===== src/rtl/toggle_cover_pkg.sv =====
// Shared definitions for the toggle coverage detector.
package toggle_cover_pkg;

    // PRIME: no previous sample held yet; RUN: edges can be detected.
    typedef enum logic {
        PRIME = 1'b0,
        RUN   = 1'b1
    } state_t;

    localparam int unsigned WIDTH_DEFAULT = 21;

endpackage


===== src/rtl/toggle_cover_bit.sv =====
// Per-bit toggle tracker: edge detection, seen flags, done flag and
// the registered one-cycle completion pulse.
module toggle_cover_bit #(
    parameter int unsigned ONCE = 1
) (
    input  logic clock,
    input  logic reset,
    input  logic clear,
    input  logic capture,
    input  logic update,
    input  logic sig,
    output logic valid,
    output logic done,
    output logic newly_done
);

    logic prev;
    logic seen_rise;
    logic seen_fall;
    logic rise;
    logic fall;
    logic got_rise;
    logic got_fall;
    logic complete;
    logic pulse;

    // Edge detection and completion for the sample being taken this cycle.
    always_comb begin
        rise       = ~prev & sig;
        fall       = prev & ~sig;
        got_rise   = seen_rise | rise;
        got_fall   = seen_fall | fall;
        complete   = update & got_rise & got_fall;
        pulse      = (ONCE != 0) ? (complete & ~done) : complete;
        newly_done = complete & ~done;
    end

    // Tracking state; reset beats clear, clear beats any sample.
    always_ff @(posedge clock) begin
        if (reset) begin
            prev      <= 1'b0;
            seen_rise <= 1'b0;
            seen_fall <= 1'b0;
            done      <= 1'b0;
            valid     <= 1'b0;
        end else if (clear) begin
            seen_rise <= 1'b0;
            seen_fall <= 1'b0;
            done      <= 1'b0;
            valid     <= 1'b0;
        end else begin
            valid <= pulse;
            if (capture) begin
                prev <= sig;
            end else if (update) begin
                prev <= sig;
                // In repeat mode a completed pair re-arms the bit.
                if (complete && (ONCE == 0)) begin
                    seen_rise <= 1'b0;
                    seen_fall <= 1'b0;
                end else begin
                    seen_rise <= got_rise;
                    seen_fall <= got_fall;
                end
                done <= done | complete;
            end
        end
    end

endmodule


===== src/rtl/toggle_cover_detect.sv =====
// Toggle coverage detector: priming FSM, per-bit trackers and the
// covered-bit counter.
module toggle_cover_detect
    import toggle_cover_pkg::*;
#(
    parameter int unsigned WIDTH = WIDTH_DEFAULT,
    parameter int unsigned ONCE  = 1
) (
    input  logic                       clock,
    input  logic                       reset,
    input  logic [WIDTH-1:0]           sig,
    input  logic                       sample_en,
    input  logic                       clear,
    output logic [WIDTH-1:0]           valid,
    output logic [$clog2(WIDTH+1)-1:0] covered_cnt,
    output logic                       all_covered
);

    localparam int unsigned CW = $clog2(WIDTH + 1);
    localparam logic [CW-1:0] FULL = CW'(WIDTH);

    state_t          state_q;
    state_t          state_d;
    logic            capture;
    logic            update;
    logic [WIDTH-1:0] done;
    logic [WIDTH-1:0] newly_done;
    logic [CW-1:0]   add;
    logic [CW-1:0]   cnt_next;

    // FSM state register.
    always_ff @(posedge clock) begin
        if (reset) begin
            state_q <= PRIME;
        end else begin
            state_q <= state_d;
        end
    end

    // Next state and per-sample strobes; clear discards the sample.
    always_comb begin
        state_d = state_q;
        capture = 1'b0;
        update  = 1'b0;
        if (clear) begin
            state_d = PRIME;
        end else if (sample_en) begin
            if (state_q == PRIME) begin
                capture = 1'b1;
                state_d = RUN;
            end else begin
                update = 1'b1;
            end
        end
    end

    for (genvar g = 0; g < WIDTH; g++) begin : g_bit
        toggle_cover_bit #(
            .ONCE(ONCE)
        ) u_bit (
            .clock     (clock),
            .reset     (reset),
            .clear     (clear),
            .capture   (capture),
            .update    (update),
            .sig       (sig[g]),
            .valid     (valid[g]),
            .done      (done[g]),
            .newly_done(newly_done[g])
        );
    end

    // Popcount of bits covered for the first time by this sample.
    always_comb begin
        add = '0;
        for (int unsigned i = 0; i < WIDTH; i++) begin
            add = add + CW'(newly_done[i]);
        end
        cnt_next = covered_cnt + add;
    end

    // Counter and full flag, registered alongside valid.
    always_ff @(posedge clock) begin
        if (reset || clear) begin
            covered_cnt <= '0;
            all_covered <= 1'b0;
        end else begin
            covered_cnt <= cnt_next;
            all_covered <= (cnt_next == FULL);
        end
    end

endmodule


===== config.mk =====
export PLATFORM = ihp-sg13g2
export DESIGN_NAME = toggle_cover_detect
export DESIGN_NICKNAME = d
export VERILOG_FILES = /design/src/rtl/toggle_cover_pkg.sv /design/src/rtl/toggle_cover_bit.sv /design/src/rtl/toggle_cover_detect.sv
export SDC_FILE = /design/constraint.sdc
export NUM_CORES = 1
export LEC_CHECK = 0
export ABC_AREA = 1
export BUFFER_PORTS_ARGS = -buffer_cell sg13g2_buf_2
export CAP_MARGIN = 5
export CORE_MARGIN = 18
export CORE_UTILIZATION = 53
export CTS_CLUSTER_DIAMETER = 30
export DETAILED_ROUTE_END_ITERATION = 16
export GPL_TIMING_DRIVEN = 0
export PLACE_DENSITY_LB_ADDON = 0.3
export SLEW_MARGIN = 10
export SYNTH_ARGS = -nofsm -noshare
export SYNTH_HDL_FRONTEND = slang
export SYNTH_SLANG_ARGS = --single-unit

===== constraint.sdc =====
create_clock -name clock -period 2.75 [get_ports clock]
set_clock_uncertainty 0.15 [all_clocks]
set_input_delay 0.275 -clock clock [delete_from_list [all_inputs] [get_ports clock]]
set_output_delay 0.275 -clock clock [all_outputs]
set_load 0.03 [all_outputs]

After elaboration in Yosys (flattened, before gate mapping)

Cells that the tools add are included.
Widths: inputs -> output; s select.

Flip-flop bits (word level): 112
Input port bits: 25
Output and inout bits: 27
Word-level logic and storage cells: 416

Add/subtract/negate cells: 21
Equal/unequal tests: 1
Multiplexer cells: 48
Bitwise gates (word level): 233
Reduce and logical (&&, ||, !) cells: 5

Operators by type and width:

| kind               | number |
|---|---|
| $and 1x1->1        | 105 |
| $add 5x1->5        | 16 |
| $not 1->1          | 65 |
| $or 1x1->1         | 63 |
| $mux 1             | 48 |
| $add 4x1->5        | 1 |
| $add 5x5->5        | 1 |
| $eq 5x5->1 const B | 1 |
| $add 3x1->4        | 1 |
| $reduce_and 2->1   | 2 |
| $add 2x1->3        | 1 |
| $add 1x1->2        | 1 |
| $reduce_bool 2->1  | 1 |
| $reduce_or 2->1    | 1 |
| $logic_or 1x1->1   | 1 |

Depth between registers and ports, before layout

Gate-level depths: netlist of run 1.

Depth in word-level cells: 28
Depth in mapped cells: 31
Gate-level depth less buffers: 30

Hierarchy

A second synthesis of run 1 with hierarchy kept.

Cell total of the unflattened synthesis: 858
Area, all modules: 11726.5 um2

Modules (own cells, without submodules):

| module              | instances | cells each | area each (um2) | seq. area each (um2) |
|---|---|---|---|---|
| toggle_cover_bit    | 21        | 32         | 466.3           | 244.9 |
| toggle_cover_detect | 1         | 186        | 1934.2          | 342.9 |

Worst setup path before layout of run 1

Ideal clock, no wire load.

Path type: input port to flip-flop
Start point: input clear
End point: register all_covered
Library setup time: 0.126 ns
Data arrival time: 2.417 ns
Data required time: 2.474 ns
Slack: 0.057 ns
Stages: 19
Buffers on the path: 1
Path through: inv_2 > nand3_1 > buf_8 > nor2_2 > nand3_1 > xnor2_1 > xnor2_1 > a21oi_2 > xnor2_1 > a21oi_2 > xnor2_1 > xnor2_1 > xor2_1 > xor2_1 > xnor2_1 > xnor2_1 > nor3_1 > nand2_2 > nor3_2

Cells in the longest elaborated chain, start to end: 26
Elaborated cells between the ends (all ways): 87
Those cells by class: add/sub (21); eq/ne (1); mux (1); bitwise (63); reduce/logical (1)

RTL lines:

| item                      | line                      | text |
|---|---|---|
| start: declaration        | toggle_cover_detect.sv:13 | `input logic clear,` |
| $mux 1                    | toggle_cover_detect.sv:45 | `if (clear) begin` |
| $and 1x1->1 (2 in a row)  | toggle_cover_bit.sv:33    | `complete = update & got_rise & got_fall;` |
| $and 1x1->1               | toggle_cover_bit.sv:35    | `newly_done = complete & ~done;` |
| $add 1x1->2               | toggle_cover_detect.sv:77 | `add = add + CW'(newly_done[i]);` |
| $add 2x1->3               | toggle_cover_detect.sv:77 |  |
| $add 3x1->4               | toggle_cover_detect.sv:77 |  |
| $add 4x1->5               | toggle_cover_detect.sv:77 |  |
| $add 5x1->5 (16 in a row) | toggle_cover_detect.sv:77 |  |
| $add 5x5->5               | toggle_cover_detect.sv:79 | `cnt_next = covered_cnt + add;` |
| $eq 5x5->1                | toggle_cover_detect.sv:89 | `all_covered <= (cnt_next == FULL);` |
| end signal: assignment    | toggle_cover_detect.sv:89 |  |
| end: declaration          | toggle_cover_detect.sv:16 | `output logic all_covered` |

Several ways; a longest one is shown, not always the timed one.
A chain may end at the register's enable or synchronous reset.

Worst setup path after layout of run 1

Start point: register state_q
End point: register all_covered

Cells in the longest elaborated chain, start to end: 28
Elaborated cells between the ends (all ways): 88
Those cells by class: add/sub (21); eq/ne (1); mux (3); bitwise (63)

RTL lines:

| item                      | line                      | text |
|---|---|---|
| start: declaration        | toggle_cover_detect.sv:22 | `state_t state_q;` |
| start signal: assignment  | toggle_cover_detect.sv:36 | `state_q <= state_d;` |
| $mux 1 (*)                | toggle_cover_detect.sv:48 | `if (state_q == PRIME) begin` |
| $mux 1 (*)                | toggle_cover_detect.sv:47 | `end else if (sample_en) begin` |
| $mux 1 (*)                | toggle_cover_detect.sv:45 |  |
| $and 1x1->1 (2 in a row)  | toggle_cover_bit.sv:33    |  |
| $and 1x1->1               | toggle_cover_bit.sv:35    |  |
| $add 1x1->2               | toggle_cover_detect.sv:77 |  |
| $add 2x1->3               | toggle_cover_detect.sv:77 |  |
| $add 3x1->4               | toggle_cover_detect.sv:77 |  |
| $add 4x1->5               | toggle_cover_detect.sv:77 |  |
| $add 5x1->5 (15 in a row) | toggle_cover_detect.sv:77 |  |
| $add 5x1->5 (*)           | toggle_cover_detect.sv:77 |  |
| $add 5x5->5 (*)           | toggle_cover_detect.sv:79 |  |
| $eq 5x5->1 (*)            | toggle_cover_detect.sv:89 |  |

Mark *: on every way between the ends. The rest lies on a longest branch, timed or not.

==> flow_summary_export.csv, run 1 <==
group,metric,value,unit
run_status,status,"finished with violations",
run_status,failed_checks,"max-fanout violations, negative setup slack",
detailed_routing,drt_iter0_markers,265,
logic_synthesis,synthCells,661,
logic_synthesis,ys_types,29,
power_and_ir_drop,p_seq_share,69.9,%
sta,drv_fanout,1,
clock_network,cts_tree,"built",
die,dieWidth,174,um
grt,antenna_found_initial,0,
clock_network,clockBufferDepth,2,
power_and_ir_drop,irDropWorstVdd,5.49,mV
placed_design,dp_slack,-0.836,ns
detailed_routing,route.metal4.wl,939,um
setup_path,worstSetupPathType,"reg -> reg",
logic_synthesis,synth_area_per_cell,15.2,um2
detailed_routing,remaining_drc_errors,0,
setup_path,end_kind,"register",
grt,grt_first_pass_wirelength,30700,um
logic_synthesis,ys_warn_count,1,
power_and_ir_drop,power_switching,0.477,mW
worst_hold_path,hold_path_class,"in -> reg",
sta,hold_ws,0.0573,ns
power_and_ir_drop,powerDensity,254,nW/um2
placed_design,gp_congestion,0.479,
layout,final_core_util,67.3,%
power_and_ir_drop,combPwrFrac,4.6,%
die,num_tap_cells,0,
detailed_routing,num_vias,4750,
detailed_routing,via_per_inst,5.21,
logic_synthesis,yosysSeqAreaShare,54.5,%
setup_path,critPathArrivalTime,3.08,ns
detailed_routing,first_pass_iters,5,
setup_path,startpoint_type,"register",
detailed_routing,routedWlPerCell,21.1,um
power_and_ir_drop,swShare,14.9,%
die,rows,36,
die,coreArea,18700,um2
detailed_routing,metal3_wirelength,7610,um
clock_network,cts_max_level,4,
grt,gr-total-overflow,0,
grt,grt_usage,8.83,%
layout,drive_gt1_share,13.4,%
power_and_ir_drop,power.internal,2.72,mW
sta,fin_crit_sh,110,%
die,num_io_pins,52,
detailed_routing,metal2_length,10600,um
clock_network,clock_latency,0.35,ns
placed_design,io_buffer_count,51,
die,dieHeight,174,um
sta,finalSetupViolations,6,
sta,relSlewSlack,83.3,%
layout,nets,938,
sta,setup_slack,-0.266,ns
sta,slew_violations,0,
logic_synthesis,synth_top_cell_by_area,"dfrbpq_1",
placed_design,dp_hpwl,14700,um
setup_path,required,2.81,ns
clock_network,cts.sinks,112,
grt,grt_pass1_vias,4748,
layout,fill_cells,912,
die,initial_core_util,53.9,%
sta,rsz0062_at_grt,"yes",
die,dieArea,30200,um2
sta,worstMarginPinSlew,0.419,ns
logic_synthesis,synth_top_area_share,54.5,%
clock_network,path_clk_slew,0.04,ns
layout,design_area,12600,um2
clock_network,cts_buffers,17,
logic_synthesis,syn_area,10100,um2
layout,area_delta_synth_final,24.9,%
detailed_routing,postRouteWirelength,19200,um
power_and_ir_drop,power.leakage,450,nW
grt,grt_max_degree,17,
detailed_routing,ant_nets,0,
sta,hold_viol_final,0,
sta,max_freq,332,MHz
logic_synthesis,ys_top_cells_by_area,"dfrbpq_1, a21oi_1, nor2_1",
layout,num_antenna_cells,0,
flow_run,cap_violations,0,
power_and_ir_drop,pwr-share-clk,25.5,%
clock_network,cts_root_buf,"buf_4",
placed_design,post_dp_cell_area,11500,um2
logic_synthesis,synth_seq_cells,112,
setup_path,critPathMaxFanout,8,
sta,post-route-min-period,3.02,ns
## worst paths after layout
path,start,end,slack [ns],depth (start not counted)
worst max-delay path,state_q,all_covered,-0.27,22
worst min-delay path,sig[17],g_bit[17].u_bit.seen_fall,0.06,4
worst max register to register,state_q,all_covered,-0.27,22
worst min register to register,g_bit[16].u_bit.done,g_bit[16].u_bit.valid,0.12,1
## power by group through the flow
stage	Clock, mW	Sequential, mW	Combinational [mW]
after global placement	0	2.26	0.109
after CTS	0.831	2.24	0.142
after global routing	0.897	2.23	0.165
after floorplan	0	2.26	0.0740
after detailed placement	0	2.26	0.120
final	0.816	2.24	0.147
## state kept, by name (all words and copies together), names as in the netlist
name	count
g_bit.u_bit.seen_fall	21
g_bit.u_bit.valid	21
g_bit.u_bit.prev	21
g_bit.u_bit.seen_rise	21
all_covered	1
covered_cnt	5
state_q	1
g_bit.u_bit.done	21
## final cells by class
class / count / area, um2 / area share, %
timing repair buffer: 122 / 1240 / 9.83
sequential: 112 / 5490 / 43.7
multi-input combinational: 407 / 3760 / 30.0
inverter: 100 / 561 / 4.46
clock buffer: 17 / 392 / 3.12
tie: 112 / 813 / 6.47
buffer: 41 / 316 / 2.51
## cells in the final DEF (no fill, tap or decap), drive strengths merged, types with 21 or more instances in the layout
cell and count:
dfrbpq 112, tiehi 112, nand3 32, o21ai 44, nor2 84, dlygate4sd3 23, buf 157, nor3 21
inv 100, nand2 73, a21oi 94
## metal layers
metal	vias to the layer above	part of all wire [%]	global-route usage, %
Metal4	2	4.9	0.164
Metal2	2048	55	23.9
Metal5	-	0.010	0
Metal1	2561	-	-
Metal3	139	40	12.7
## worst max-delay path, cell delays in order (launching register included)
cell	delay [ns]
dfrbpq_2	0.19
nand3_1	0.11
buf_8	0.11
buf_16	0.08
nor2_2	0.07
nand3_1	0.18
xnor2_1	0.19
xnor2_1	0.16
nand2_2	0.08
nand2_2	0.06
xnor2_1	0.12
nand3_1	0.19
nand3_1	0.09
nand3_1	0.18
nand2_2	0.10
nand2_2	0.06
nand3_1	0.06
nand3_1	0.10
o21ai_1	0.19
xnor2_1	0.14
nor3_2	0.12
nand2_2	0.07
nor3_2	0.09
## Yosys cell counts
library cell,count
nand2_2,16
or2_1,12
o21ai_1,44
inv_1,97
nand3_1,32
buf_8,1
tiehi,1
xnor2_1,19
inv_8,1
a21o_1,4
buf_1,39
a21oi_1,91
and2_2,1
dfrbpq_1,112
xor2_1,10
and2_1,3
nor2b_1,4
inv_2,2
nand2_1,57
nand4_1,1
buf_2,1
nor3_2,1
nand2b_1,3
nor2_1,78
nand3b_1,1
nor3_1,20
nor2_2,6
a21oi_2,3
nand2b_2,1
## stage by stage
stage | std cells | power, mW | setup TNS, ns
floorplan | 772 | 2.33 | 0
global placement | 823 | 2.37 | -0.867
detailed placement | 842 | 2.38 | -3.81
CTS | 905 | 3.21 | -0.466
global route | 911 | 3.30 | -2.54
finish | 911 | 3.20 | -0.858
## what timing repair did
action,in CTS,in global routing
setup buffers,23,6
hold buffers,23,0
gates resized for setup,12,11
setup endpoints to repair,6,6
pin swaps,17,16
hold endpoints to repair,22,0
## logic make-up after synthesis
family	after synthesis	share of synthesized area, %
AOI/OAI and AO/OA	142	13.1
xor gates and xnor gates	29	4.18
buffers and inverters	141	8.71
DFF	112	54.5
other	1	0.0721
and+or+nand+nor	236	19.4
Note: power is estimated with default switching activity, not from simulation.
==> inputs of run 2 (changes only) <==
- ABC_AREA: 1 -> not set
- CORE_UTILIZATION: 53 -> 61
- CTS_BUF_LIST: not set -> sg13g2_buf_8
- clock period: 2.75 -> 3.55 ns (I/O delays scaled with it)
==> run 2 against run 1 <==
Effect of this change:
- the flow finishes with violations (max-fanout violations)
- critical endpoint unchanged
- worst setup slack improved by 0.49 ns
- sequential share of layout area fell by 3.3 points
- critical path depth fell by 3
- non-clock buffer count fell by 30
- clock power fell by 22%
- routed wire length rose by 16%
- first-iteration DRC count rose by 20%
==> flow_summary_export.csv, run 2 <==
group,metric,value,unit
setup_path,critPathMaxFanout,8,
clock_network,path_clk_slew,0.03,ns
setup_path,crit_top_cell,"o21ai_1",
die,dieWidth,175,um
sta,max_freq,301,MHz
setup_path,required,3.51,ns
logic_synthesis,synth_area_per_cell,14.9,um2
setup_path,worstSetupPathType,"in -> reg",
sta,fin_crit_sh,93.7,%
run_status,status,"finished with violations",
layout,layout_commonest_cell,"a21oi_1",
sta,post-route-min-period,3.33,ns
clock_network,cts_max_level,4,
sta,slew_violations,0,
logic_synthesis,ys_types,37,
logic_synthesis,synth_common_cells,"a21oi_1, nor2_1, dfrbpq_1",
detailed_routing,num_vias,5592,
placed_design,io_buffer_count,50,
setup_path,path_cells,"buf_2 > nor2b_1 > and2_1 > buf_8 > buf_1 > o21ai_1 > or3_2 > a21o_1 > a21o_1 > buf_4 > xnor2_1 > xor2_1 > xnor2_1 > xor2_1 > o21ai_1 > o21ai_1 > and2_1 > a221oi_1 > mux2_1",
logic_synthesis,synth_seq_cells,112,
die,dieArea,30500,um2
power_and_ir_drop,irDropWorstVdd,2.26,mV
layout,final_core_util,72.2,%
detailed_routing,metal2_length,11500,um
layout,nets,1017,
layout,area_delta_synth_final,15.8,%
clock_network,cts.sinks,112,
layout,mostFrequentLayoutCells,"a21oi_1, nor2_1, dfrbpq_1, tiehi, nand2_1",
sta,worstMarginPinSlew,0.407,ns
logic_synthesis,ys_warn_count,1,
clock_network,cts_buffers,17,
grt,grt_max_degree,17,
die,num_tap_cells,0,
run_status,failed_checks,"max-fanout violations",
logic_synthesis,ys.flop_type,"dfrbpq_1",
detailed_routing,postRouteWirelength,22300,um
detailed_routing,drt_iter0_markers,317,
worst_hold_path,hold_path_class,"reg -> reg",
logic_synthesis,syn_area,11700,um2
layout,final_cells,990,
power_and_ir_drop,power,2.46,mW
layout,fill_cells,946,
detailed_routing,via_per_inst,5.65,
sta,rsz0062_at_grt,"no",
clock_network,cts_resized,0,
detailed_routing,ant_nets,0,
sta,hold_viol_final,0,
setup_path,crit_slowest_cell,"xnor2_1",
die,dieHeight,175,um
grt,gr-total-overflow,0,
layout,num_antenna_cells,0,
sta,tns,0,ns
sta,relSlewSlack,83.8,%
sta,drv_fanout,1,
grt,antenna_found_initial,0,
setup_path,end_kind,"register",
logic_synthesis,ys_top_cells_by_area,"dfrbpq_1, a21oi_1, nor2_1",
setup_path,cpPeakStageDelay,0.25,ns
detailed_routing,routedWlPerCell,22.6,um
clock_network,clock_latency,0.23,ns
clock_network,clockBufferDepth,2,
placed_design,dp_hpwl,17700,um
sta,finalSetupViolations,0,
logic_synthesis,synth_top_cell_by_area,"dfrbpq_1",
die,initial_core_util,62.4,%
clock_network,cts_hold_buf,0,
power_and_ir_drop,power.leakage,380,nW
placed_design,dp_cells,972,
setup_path,startpoint_type,"input port",
setup_path,critPathArrivalTime,3.29,ns
layout,drive_gt1_share,9.70,%
logic_synthesis,synth.most_common_cell,"a21oi_1",
flow_run,cap_violations,0,
die,rows,36,
clock_network,post-cts-setup-buffers,0,
power_and_ir_drop,powerDensity,181,nW/um2
logic_synthesis,synth_top_area_share,46.8,%
die,coreArea,18800,um2
detailed_routing,first_pass_iters,5,
grt,grt_first_pass_wirelength,35400,um
die,num_io_pins,52,
clock_network,cts_tree,"built",
detailed_routing,route.metal4.wl,1120,um
grt,grt_usage,10.0,%
detailed_routing,metal3_wirelength,9640,um
detailed_routing,remaining_drc_errors,0,
logic_synthesis,yosysSeqAreaShare,46.8,%
clock_network,cts_root_buf,"buf_8",
logic_synthesis,synthCells,786,
placed_design,gp_congestion,0.483,
grt,grt_pass1_vias,5563,
[run 2: cell types whose count changed in the layout (fill, tap and decap cells not counted), sizes merged, moves of 23 or more]
cell,previous run,this run
inv,100,15
nand3,32,6
nor2,84,118
a21oi,94,121
nor2b,4,62
dlygate4sd3,23,0
[run 2: logic make-up after synthesis]
family	Yosys count	share of synthesized area [%]
XOR/XNOR	33	4.08
multiplexers	16	2.49
flip-flops	112	46.8
buffers and inverters	72	4.90
AND/OR/NAND/NOR	359	25.8
other	1	0.0619
AO/OA/AOI/OAI	193	15.9
[run 2: worst paths after layout]
path                             from                       end  slack, ns  depth (start not counted)
max                         sample_en               all_covered       0.22                         19
min          g_bit[1].u_bit.seen_rise  g_bit[1].u_bit.seen_rise       0.14                          2
max reg2reg       g_bit[2].u_bit.prev               all_covered       0.34                         17
min reg2reg  g_bit[1].u_bit.seen_rise  g_bit[1].u_bit.seen_rise       0.14                          2
[run 2: report_power, final]
| group | switching [mW] | internal, mW |
|---|---|---|
| registers | 0.00530 | 1.72 |
| logic | 0.0653 | 0.0308 |
| clock network | 0.289 | 0.349 |
| total | 0.360 | 2.10 |
[run 2: critical path: cells and delay by family]
kind	cells	cell delay [ns]
compound gates	6	0.89
xor+xnor	4	0.80
simple gates	4	0.62
buf+inv	4	0.43
mux	1	0.21
[run 2: metal layers]
layer,vias up,part of all wire [%],track usage [%]
Metal1,3000,-,-
Metal2,2435,52,25.2
Metal3,154,43,15.5
Metal4,3,5.0,0.788
Metal5,-,0.12,0
[run 2: through the flow]
stage          instance area (um2)  worst slack [ns]  hold slack [ns]
6_report                     13600             0.223            0.139
5_1_grt                      13600           0.00406            0.139
4_1_cts                      13600             0.266            0.137
3_5_place_dp                 13200            0.0438            0.128
3_3_place_gp                 13000             0.233            0.122
2_1_floorplan                12500             0.634            0.113
[run 2: layout make-up]
cell class / instances / area (um2) / area share [%]
tie cells: 112 / 813 / 5.99
clock buffers: 17 / 401 / 2.95
flip-flops and latches: 112 / 5490 / 40.4
plain buffers: 57 / 494 / 3.63
multi-input cells: 601 / 5660 / 41.7
repair buffers: 76 / 642 / 4.73
inverters: 15 / 81.6 / 0.601
==> inputs of run 3 (changes only) <==
- CORE_UTILIZATION: 61 -> 30
==> run 3 against run 2 <==
Effect of this change:
- clock power increased by 4.9%
- largest cell class unchanged
- combinational power increased by 0.6%
- sequential share of layout area decreased by 0.081 points
- utilization decreased by 37 points
- highest routed layer is now Metal4
- count of clock-buffer cells in the layout unchanged
- sequential power about the same
- the run still ends with max-fanout violations unresolved
- hold slack got worse by 0.0062 ns
==> flow_summary_export.csv, run 3 (synthesized netlist as in run 2, its figures left out) <==
group,metric,value,unit
run_status,status,"finished with violations",
run_status,failed_checks,"max-fanout violations",
detailed_routing,postRouteWirelength,24900,um
setup_path,worstSetupStartpoint,"sample_en",
die,num_tap_cells,0,
setup_path,worstSetupPathType,"in -> reg",
sta,max_freq,296,MHz
layout,num_antenna_cells,0,
layout,final_core_util,35.1,%
sta,setup_slack,0.174,ns
sta,finalSetupViolations,0,
die,rows,52,
clock_network,clock_latency,0.24,ns
setup_path,required,3.52,ns
die,dieWidth,234,um
layout,mostFrequentLayoutCells,"a21oi_1, nor2_1, dfrbpq_1, tiehi, nand2_1",
sta,worstMarginPinSlew,0.377,ns
detailed_routing,via_per_inst,5.61,
die,coreArea,38800,um2
grt,gr-total-overflow,0,
clock_network,clockBufferDepth,2,
sta,rsz0062_at_grt,"no",
detailed_routing,remaining_drc_errors,0,
detailed_routing,first_pass_iters,4,
detailed_routing,routedWlPerCell,25.1,um
placed_design,gp_congestion,0.471,
detailed_routing,num_vias,5562,
sta,relSlewSlack,85.0,%
placed_design,io_buffer_count,50,
placed_design,dp_hpwl,19800,um
clock_network,cts_tree,"built",
die,num_io_pins,52,
clock_network,cts.sinks,112,
setup_path,r2r-start,"g_bit[2].u_bit.prev",
power_and_ir_drop,power,2.49,mW
sta,post-route-min-period,3.38,ns
setup_path,critPathMaxFanout,8,
clock_network,path_clk_slew,0.04,ns
sta,drv_fanout,1,
die,dieArea,54600,um2
clock_network,cts_buffers,17,
setup_path,critPathArrivalTime,3.34,ns
layout,fill_cells,2571,
detailed_routing,drt_iter0_markers,251,
grt,grt_max_degree,17,
layout,area_delta_synth_final,16.0,%
sta,fin_crit_sh,95.1,%
grt,grt_first_pass_wirelength,38300,um
die,initial_core_util,30.2,%
worst_hold_path,min_from,"g_bit[5].u_bit.seen_rise",
power_and_ir_drop,irDropWorstVdd,4.91,mV
power_and_ir_drop,powerDensity,183,nW/um2
detailed_routing,ant_nets,0,
sta,hold_viol_final,0,
layout,nets,1019,
grt,grt_pass1_vias,5550,
placed_design,dp_slack,-0.0793,ns
clock_network,cts_root_buf,"buf_8",
clock_network,cts_hold_buf,0,
flow_run,cap_violations,0,
setup_path,startpoint_type,"input port",
sta,hold_ws,0.133,ns
worst_hold_path,hold_path_class,"reg -> reg",
power_and_ir_drop,power.leakage,1610,nW
grt,grt_usage,6.20,%
grt,antenna_found_initial,0,
clock_network,cts_max_level,4,
die,dieHeight,234,um
layout,layout_commonest_cell,"a21oi_1",
layout,drive_gt1_share,9.88,%
sta,slew_violations,0,
setup_path,end_kind,"register",
==> run 3: cell types whose count changed in the layout (fill, tap and decap cells not counted), sizes merged <==
cell	delta
buf	+2
==> run 3: where the power goes <==
part | internal (mW) | switching [mW]
clock network | 0.350 | 0.319
registers | 1.72 | 0.00547
logic | 0.0309 | 0.0659
total | 2.10 | 0.390
==> run 3: worst paths after layout <==
path / endpoint / slack (ns) / cells after the start
worst min-delay path: g_bit[5].u_bit.seen_rise / 0.13 / 2
worst min register to register: g_bit[5].u_bit.seen_rise / 0.13 / 2
worst max-delay path: all_covered / 0.17 / 19
worst max register to register: all_covered / 0.28 / 17
==> run 3: through the flow <==
stage / cells / setup TNS, ns / cell area [um2]
6_report: 992 / 0 / 13600
5_1_grt: 992 / 0 / 13600
4_1_cts: 989 / 0 / 13600
3_5_place_dp: 972 / -0.157 / 13200
3_3_place_gp: 947 / 0 / 13000
2_1_floorplan: 897 / 0 / 12500
==> run 3: cell type report <==
cell class | instances | area [um2] | area share [%]
Tie cell | 112 | 813 | 5.97
Sequential cell | 112 | 5490 | 40.3
Multi-Input combinational cell | 601 | 5670 | 41.7
Timing Repair Buffer | 78 | 659 | 4.84
Clock buffer | 17 | 401 | 2.95
Buffer | 57 | 494 | 3.63
Inverter | 15 | 81.6 | 0.600
==> run 3: worst max-delay path, stage by stage <==
cell      delay (ns)
buf_2           0.07
nor2b_1         0.19
and2_1          0.15
buf_8           0.08
buf_1           0.19
o21ai_1         0.08
or3_2           0.21
a21o_1          0.15
a21o_1          0.13
buf_4           0.10
xnor2_1         0.23
xor2_1          0.18
xnor2_1         0.21
xor2_1          0.16
o21ai_1         0.18
o21ai_1         0.14
and2_1          0.10
a221oi_1        0.24
mux2_1          0.22
==> run 3: per-layer routing <==
metal / vias to the layer above / wire length, um / GRT usage (%)
Metal3: 76 / 11200 / 10.3
Metal4: 0 / 571 / 0.0560
Metal1: 3004 / - / -
Metal5: - / 0 / 0
Metal2: 2482 / 13200 / 15.0
==> run 3: what timing repair did <==
| action | 4_1_cts | 5_1_grt |
|---|---|---|
| resized for setup | 0 | 1 |
| setup buffers | 0 | 3 |
| setup endpoints to repair | 0 | 2 |
